==> src/rtl/i2c_target_receiver_pkg.sv <==
// Shared I2C receive definitions: one-hot state encoding, ACK/NACK line levels, address width.
package i2c_target_receiver_pkg;

    localparam int   ADDR_W = 7;
    localparam logic ACK    = 1'b0;
    localparam logic NACK   = 1'b1;

    typedef enum logic [5:0] {
        ST_IDLE     = 6'b000001,
        ST_ADDR     = 6'b000010,
        ST_ADDR_ACK = 6'b000100,
        ST_DATA     = 6'b001000,
        ST_DATA_ACK = 6'b010000,
        ST_IGNORE   = 6'b100000
    } state_e;

    // Wire level the target answers with in the ninth clock.
    function automatic logic ack_resp(input logic accept);
        return accept ? ACK : NACK;
    endfunction

endpackage

==> src/rtl/i2c_target_receiver_line_sync.sv <==
// scl/sda synchronizers plus scl edge and START/STOP condition detection.
module i2c_line_sync #(
    parameter int SYNC_STAGES = 2
) (
    input  logic clock,
    input  logic reset,
    input  logic scl_i,
    input  logic sda_i,
    output logic sda_s_o,
    output logic scl_rise_o,
    output logic scl_fall_o,
    output logic start_det_o,
    output logic stop_det_o
);

    logic [SYNC_STAGES-1:0] scl_sync_q, sda_sync_q;
    logic                   scl_prev_q, sda_prev_q;
    logic                   scl_s, sda_s;

    // Reset to the idle-bus level so leaving reset never fakes an edge.
    always_ff @(posedge clock) begin
        if (reset) begin
            scl_sync_q <= '1;
            sda_sync_q <= '1;
            scl_prev_q <= 1'b1;
            sda_prev_q <= 1'b1;
        end else begin
            scl_sync_q <= {scl_sync_q[SYNC_STAGES-2:0], scl_i};
            sda_sync_q <= {sda_sync_q[SYNC_STAGES-2:0], sda_i};
            scl_prev_q <= scl_s;
            sda_prev_q <= sda_s;
        end
    end

    assign scl_s       = scl_sync_q[SYNC_STAGES-1];
    assign sda_s       = sda_sync_q[SYNC_STAGES-1];
    assign sda_s_o     = sda_s;
    assign scl_rise_o  = scl_s & ~scl_prev_q;
    assign scl_fall_o  = ~scl_s & scl_prev_q;
    assign start_det_o = scl_s & sda_prev_q & ~sda_s;
    assign stop_det_o  = scl_s & ~sda_prev_q & sda_s;

endmodule

==> src/rtl/i2c_target_receiver.sv <==
// Write-only I2C target: acknowledges OWN_ADDR with R/W=0 and strobes out each received byte.
module i2c_target_receiver
    import i2c_target_receiver_pkg::*;
#(
    parameter logic [ADDR_W-1:0] OWN_ADDR    = 7'h3C,
    parameter int                SYNC_STAGES = 2
) (
    input  logic       clock,
    input  logic       reset,
    input  logic       scl_in,
    input  logic       sda_in,
    output logic       sda_oe,
    input  logic       rx_ready,
    output logic [7:0] rx_data,
    output logic       rx_valid,
    output logic       addr_match,
    output logic       busy,
    output logic       stop_seen
);

    logic       sda_s, scl_rise, scl_fall, start_det, stop_det;
    state_e     state_q;
    logic [6:0] shift_q;
    logic [7:0] shift_d;
    logic [2:0] cnt_q;
    logic       sda_oe_q, rx_valid_q, addr_match_q, stop_seen_q;
    logic [7:0] rx_data_q;
    logic       addr_ok;

    i2c_line_sync #(.SYNC_STAGES(SYNC_STAGES)) u_sync (
        .clock      (clock),
        .reset      (reset),
        .scl_i      (scl_in),
        .sda_i      (sda_in),
        .sda_s_o    (sda_s),
        .scl_rise_o (scl_rise),
        .scl_fall_o (scl_fall),
        .start_det_o(start_det),
        .stop_det_o (stop_det)
    );

    assign shift_d = {shift_q, sda_s};
    assign addr_ok = (shift_d[7:1] == OWN_ADDR) && (shift_d[0] == 1'b0);

    always_ff @(posedge clock) begin
        if (reset) begin
            state_q      <= ST_IDLE;
            shift_q      <= '0;
            cnt_q        <= '0;
            sda_oe_q     <= 1'b0;
            rx_data_q    <= '0;
            rx_valid_q   <= 1'b0;
            addr_match_q <= 1'b0;
            stop_seen_q  <= 1'b0;
        end else begin
            rx_valid_q  <= 1'b0;
            stop_seen_q <= 1'b0;
            if (stop_det) begin
                state_q      <= ST_IDLE;
                cnt_q        <= '0;
                sda_oe_q     <= 1'b0;
                addr_match_q <= 1'b0;
                stop_seen_q  <= 1'b1;
            end else if (start_det) begin
                state_q      <= ST_ADDR;
                cnt_q        <= '0;
                sda_oe_q     <= 1'b0;
                addr_match_q <= 1'b0;
            end else begin
                case (state_q)
                    ST_IDLE: ;
                    ST_ADDR: if (scl_rise) begin
                        shift_q <= shift_d[6:0];
                        cnt_q   <= cnt_q + 3'd1;
                        if (cnt_q == 3'd7)
                            state_q <= (ack_resp(addr_ok) == ACK) ? ST_ADDR_ACK : ST_IGNORE;
                    end
                    // First fall opens the ACK slot, second fall closes it; sda_oe_q marks the phase.
                    ST_ADDR_ACK, ST_DATA_ACK: if (scl_fall) begin
                        if (!sda_oe_q) begin
                            sda_oe_q     <= 1'b1;
                            addr_match_q <= 1'b1;
                        end else begin
                            sda_oe_q <= 1'b0;
                            state_q  <= ST_DATA;
                        end
                    end
                    ST_DATA: if (scl_rise) begin
                        shift_q <= shift_d[6:0];
                        cnt_q   <= cnt_q + 3'd1;
                        if (cnt_q == 3'd7) begin
                            rx_data_q  <= shift_d;
                            rx_valid_q <= 1'b1;
                            state_q    <= (ack_resp(rx_ready) == ACK) ? ST_DATA_ACK : ST_IGNORE;
                        end
                    end
                    ST_IGNORE: sda_oe_q <= 1'b0;
                    default: begin
                        state_q  <= ST_IDLE;
                        sda_oe_q <= 1'b0;
                    end
                endcase
            end
        end
    end

    assign sda_oe     = sda_oe_q;
    assign rx_data    = rx_data_q;
    assign rx_valid   = rx_valid_q;
    assign addr_match = addr_match_q;
    assign busy       = (state_q != ST_IDLE);
    assign stop_seen  = stop_seen_q;

endmodule

==> config.mk <==
export PLATFORM = asap7
export DESIGN_NAME = i2c_target_receiver
export DESIGN_NICKNAME = d
export VERILOG_FILES = /design/src/rtl/i2c_target_receiver_pkg.sv /design/src/rtl/i2c_target_receiver_line_sync.sv /design/src/rtl/i2c_target_receiver.sv
export SDC_FILE = /design/constraint.sdc
export NUM_CORES = 1
export LEC_CHECK = 0
export BUFFER_PORTS_ARGS = -buffer_cell BUFx2_ASAP7_75t_R
export CORE_MARGIN = 1
export CORE_UTILIZATION = 55
export CORNER = WC
export DETAILED_ROUTE_END_ITERATION = 16
export MAX_ROUTING_LAYER = M5
export PLACE_DENSITY_LB_ADDON = 0.1
export SYNTH_ARGS = -nofsm -noshare
export SYNTH_HDL_FRONTEND = slang
export SYNTH_SLANG_ARGS = --single-unit
==> constraint.sdc <==
# times in ps, capacitances in fF
create_clock -name clock -period 1310 [get_ports clock]
set_input_delay 196.5 -clock clock [delete_from_list [all_inputs] [get_ports clock]]
set_output_delay 196.5 -clock clock [all_outputs]
set_load 10 [all_outputs]
* Word-level counts from Yosys, hierarchy flattened
Cells that the tools add are included.
Word-level totals: bits in registers 34, bits of input ports 5, logic and storage cells 83
Cells by class: $add $sub $neg 1, equal/unequal tests 22, multiplexer cells 15, bitwise gates (word level) 17, reduce and logical (&&, ||, !) cells 15
Operator list (number):
- $mux W6 | 8
- $pmux W6 S4 | 1
- $ne A3 B3 Y1 const B | 6
- $reduce_and A7 Y1 | 2
- $ne A2 B2 Y1 const B | 6
- $not A1 Y1 | 11
- $reduce_or A2 Y1 | 4
- $eq A7 B6 Y1 const B | 1
- $and A1 B1 Y1 | 6
- $eq A6 B1 Y1 const B | 1
- $eq A6 B2 Y1 const B | 1
- $eq A6 B3 Y1 const B | 1
- $eq A6 B4 Y1 const B | 1
- $eq A6 B5 Y1 const B | 1
- $eq A6 B6 Y1 const B | 1
- $ne A6 B1 Y1 const B | 1
- $reduce_or A3 Y1 | 2
- $reduce_and A5 Y1 | 1
- $reduce_or A5 Y1 | 1
- $mux W1 | 4
- $reduce_and A2 Y1 | 2
- $reduce_and A4 Y1 | 1
- $add A3 B1 Y3 const B | 1
- $eq A3 B3 Y1 const B | 1
- 5 further kinds | 5

* Longest topological paths before layout
word-level depth 7, gate-level depth with buffers 8, gate-level depth less buffers 5

* Cells and area by module
From an unflattened synthesis, not the netlist that was laid out.
Second synthesis, totals: cell total of the unflattened synthesis 193, area, all modules 24.319 um^2
By module, submodules not included:
- i2c_target_receiver | times used 1, cells each 173, area each 21.418 um^2, seq. area each 8.165 um^2
- i2c_line_sync | times used 1, cells each 20, area each 2.901 um^2, seq. area each 1.750 um^2

* Worst setup path before layout
Ideal clock, no wire load.
path type reg2reg, from register cnt_q[0], to register rx_data_q[5], in the netlist rx_data[5], library setup time 26.8 ps, arrival 431.9 ps, required time 1283.2 ps, slack 851.3 ps, cell stages (with the launch flop) 9, period minus slack after synthesis 458.7 ps, cell sequence DFFHQNx1 OR3x1 OR5x1 OR4x1 BUFx6f BUFx12f NAND2x1 OA211x2 BUFx6f
On the way: cells in the longest elaborated chain, start to end 2
Ends and longest elaborated chain:
- start: declaration | RTL line i2c_target_receiver.sv:25 | logic [2:0] cnt_q;
- start signal: assignment | RTL line i2c_target_receiver.sv:74 | cnt_q <= cnt_q + 3'd1;
- start signal: assignment | RTL line i2c_target_receiver.sv:90 | cnt_q <= cnt_q + 3'd1;
- $eq A3 B3 Y1 | RTL line i2c_target_receiver.sv:91 | if (cnt_q == 3'd7) begin
- $reduce_and A5 Y1 (no source line)
- end signal: assignment | RTL line i2c_target_receiver.sv:92 | rx_data_q <= shift_d;
- end: declaration | RTL line i2c_target_receiver.sv:27 | logic [7:0] rx_data_q;
Every way passes these cells. A chain may end at the register's enable or synchronous reset.

* Worst setup path in the final report
from register state_q[1], to output busy
On the way: cells in the longest elaborated chain, start to end 1
Ends and longest elaborated chain:
- start: declaration | RTL line i2c_target_receiver.sv:22 | state_e state_q;
- start signal: assignment | RTL line i2c_target_receiver.sv:76 | state_q <= (ack_resp(addr_ok) == ACK) ? ST_ADDR_ACK : ST_IGNORE;
- start signal: assignment | RTL line i2c_target_receiver.sv:94 | state_q <= (ack_resp(rx_ready) == ACK) ? ST_DATA_ACK : ST_IGNORE;
- $ne A6 B1 Y1 | RTL line i2c_target_receiver.sv:111 | assign busy = (state_q != ST_IDLE);
- end: declaration | RTL line i2c_target_receiver.sv:17 | output logic busy,
Every way passes these cells.

==> flow_summary.yaml <==
outcome:
  status: "complete, no violations"
logic_synthesis:
  ys_types: 28
  ys_ff_latch: 34
  synth_nets: 198
  ys.flop_type: "DFFHQNx1"
  yosysSeqAreaShare: 0.3958
  synth_area_per_cell_sq_um: 0.1298
  yosys_warnings: 1
  async_flop_share: 0
  syn-cell-area_sq_um: 25.05
  synth_cells: 193
route:
  wl_per_cell_microns: 1.484
  drt_wl_total_microns: 362
  vias: 1517
  dr.pass1.iters: 4
  drc_errors: 0
  route.antenna.remaining_nets: 0
  dr.first_iter.drc_count: 30
  viasPerCell: 6.217
placed_design:
  postPlaceCellArea_sq_um: 25.15
  port_buffers: 17
  placed_cells: 236
  dpl.hpwl_microns: 267.3
  place.gp.congestion: 0.5326
sta:
  slew_headroom: 0.3576
  hold_viol: 0
  min_period_over_period: 0.4276
  final.setup.tns_ps: 0
  fmax_mhz: 1785
  fin_crit_ps: 560.1
  finalClockSkew_ps: 7.471
  setup_violations: 0
  whs_ps: 67.57
  rsz0062_at_grt: "no"
  maxSlewViolCount: 0
  tightest_slew_ps: 205.6
cells_and_area:
  final_cell_count_no_fill: 244
  drive_gt1_frac: 0.3367
  final.fill_count: 237
  final_cell_area_sq_um: 25.78
  layout.nets: 200
  antenna-diode-count: 0
  area_growth_pct: 2.912
floorplan:
  fp.dieH_microns: 8.748
  pin_count: 18
  num_rows: 24
  initial_utilization: 0.5773
  coreArea_sq_um: 43.39
  die_w_microns: 8.748
  die_area_sq_um: 76.53
clock_tree:
  insertion_delay_ps: 78
  cts_sinks: 34
  cts_resized: 0
  cts-root-buf: "BUFx2"
  clkTransAtPathRegs_ps: 49
  cts_buffers: 5
  htreeDepth: 2
  cts_hold_buf: 0
  cts_tree: "done"
  cts_setup_buffers: 0
  cts_buffer_depth: 2
power:
  power.density_mw_per_mm2: 2157
  p_total_mw: 0.05559
  ir_drop_mv: 0.5368
  power_leakage_nw: 328.8
global_route:
  grt_start_max_net_pins: 24
  grt_overflow_total: 0
  grt_use_total: 0.08128
  grt_pass1_vias: 1392
  grt_pass1_wl_microns: 605
setup_path:
  cp_data_arrival_time_ps: 364
  path_max_fanout: 6
  crit_type: "reg2out"
  start_kind: "flop"
  critPathRequiredTime_ps: 1114
  endpoint_kind: "primary output"
job:
  maxCapViolCount: 0
min_path:
  holdCritPathClass: "reg2reg"
==> where the power goes <==
group | leakage, nW | internal (mW) | total, mW | switching (mW)
clock network | 8.72 | 0.00465 | 0.0129 | 0.00819
logic | 229 | 0.00660 | 0.0156 | 0.00875
registers | 91.1 | 0.0256 | 0.0272 | 0.00147
total | 329 | 0.0369 | 0.0556 | 0.0184
==> path summary, 6_finish.rpt <==
check / startpoint / endpoint / slack (ps) / depth (start not counted)
setup / recovery: state_q[1] / busy / 750 / 3
hold / removal: u_sync.sda_sync_q[0] / u_sync.sda_sync_q[1] / 68 / 1
setup reg to reg: cnt_q[0] / rx_data[6] / 820 / 5
hold reg to reg: u_sync.sda_sync_q[0] / u_sync.sda_sync_q[1] / 68 / 1
==> synth_stat cells (2+ instances only) <==
cell      instances  area, sq um
DFFHQNx1         34        9.914
INVx1            30        1.312
NAND2x1          27        2.362
OA211x2          19        2.216
BUFx2            10       0.7290
BUFx6f           10        1.458
OR4x1             7       0.7144
AND3x1            6       0.5249
OR3x1             6       0.5249
AND2x2            5       0.4374
OA21x2            5       0.5103
XOR2x2            5       0.8019
NOR2x1            4       0.3499
AND5x1            3       0.3499
AO21x1            3       0.2624
AOI21x1           3       0.3499
OR2x2             3       0.2624
OAI21x1           2       0.2333
OR5x1             2       0.2333
==> stage by stage <==
stage | util | worst slack (ps)
finish | 0.5941 | 749.9
global route | 0.5941 | 736.2
CTS | 0.5941 | 750.6
detailed placement | 0.5796 | 748.6
global placement | 0.5796 | 754.2
floorplan | - | 851.3
==> routing by layer <==
metal | routed length [microns] | track usage | up-vias
M2 | 154 | 0.1405 | 791
M6 | 0 | - | 0
M1 | - | - | 637
M4 | 30 | 0.02574 | 15
M3 | 163 | 0.1144 | 74
M7 | 0 | - | -
M5 | 13 | 0.02525 | 0
==> layout by cell type (no fill, tap or decap), drive strengths merged <==
| master | Yosys | routed |
|---|---|---|
| AND2 | 5 | 5 |
| AND3 | 6 | 6 |
| AND4 | 1 | 1 |
| AND5 | 4 | 4 |
| AO21 | 3 | 3 |
| AO221 | 1 | 1 |
| AOI21 | 3 | 3 |
| AOI211 | 1 | 1 |
| BUF | 22 | 23 |
| DFFHQN | 34 | 34 |
| INV | 30 | 32 |
| NAND2 | 27 | 27 |
| NOR2 | 4 | 4 |
| NOR3 | 1 | 1 |
| OA21 | 5 | 5 |
| OA211 | 19 | 19 |
| OA22 | 1 | 1 |
| OAI21 | 2 | 2 |
| OR2 | 3 | 3 |
| OR3 | 6 | 6 |
| OR4 | 8 | 8 |
| OR5 | 2 | 2 |
| XOR2 | 5 | 5 |
==> logic make-up (layout without fill, tap and decap cells) <==
kind of cell | after synthesis | after routing | synth area share
and+or+nand+nor | 67 | 67 | 0.2567
buffers and inverters | 52 | 55 | 0.1537
AOI/OAI and AO/OA | 35 | 35 | 0.1618
DFF | 34 | 34 | 0.3958
xor gates and xnor gates | 5 | 5 | 0.03201
==> registers in the layout, indices dropped and copies added (netlist names), 2 cells and up <==
register           count
cnt_q                  3
rx_data                8
shift_q                7
state_q                6
u_sync.scl_sync_q      2
u_sync.sda_sync_q      2
==> critical path, stage by stage, from the launching register on <==
cell      delay, ps
DFFHQNx1        116
NAND2x1          38
OR4x1            70
BUFx2            60
==> final cells by class <==
cell class | instances | area (sq um) | area share
sequential | 34 | 9.914 | 0.3846
multi-input combinational | 107 | 11.28 | 0.4378
clock buffer | 6 | 0.4811 | 0.01867
inverter | 30 | 1.312 | 0.05091
clock inverter | 2 | 0.1458 | 0.005656
timing repair buffer | 17 | 1.239 | 0.04808
tap | 48 | 1.400 | 0.05430
Note: power is estimated with default switching activity, not from simulation.
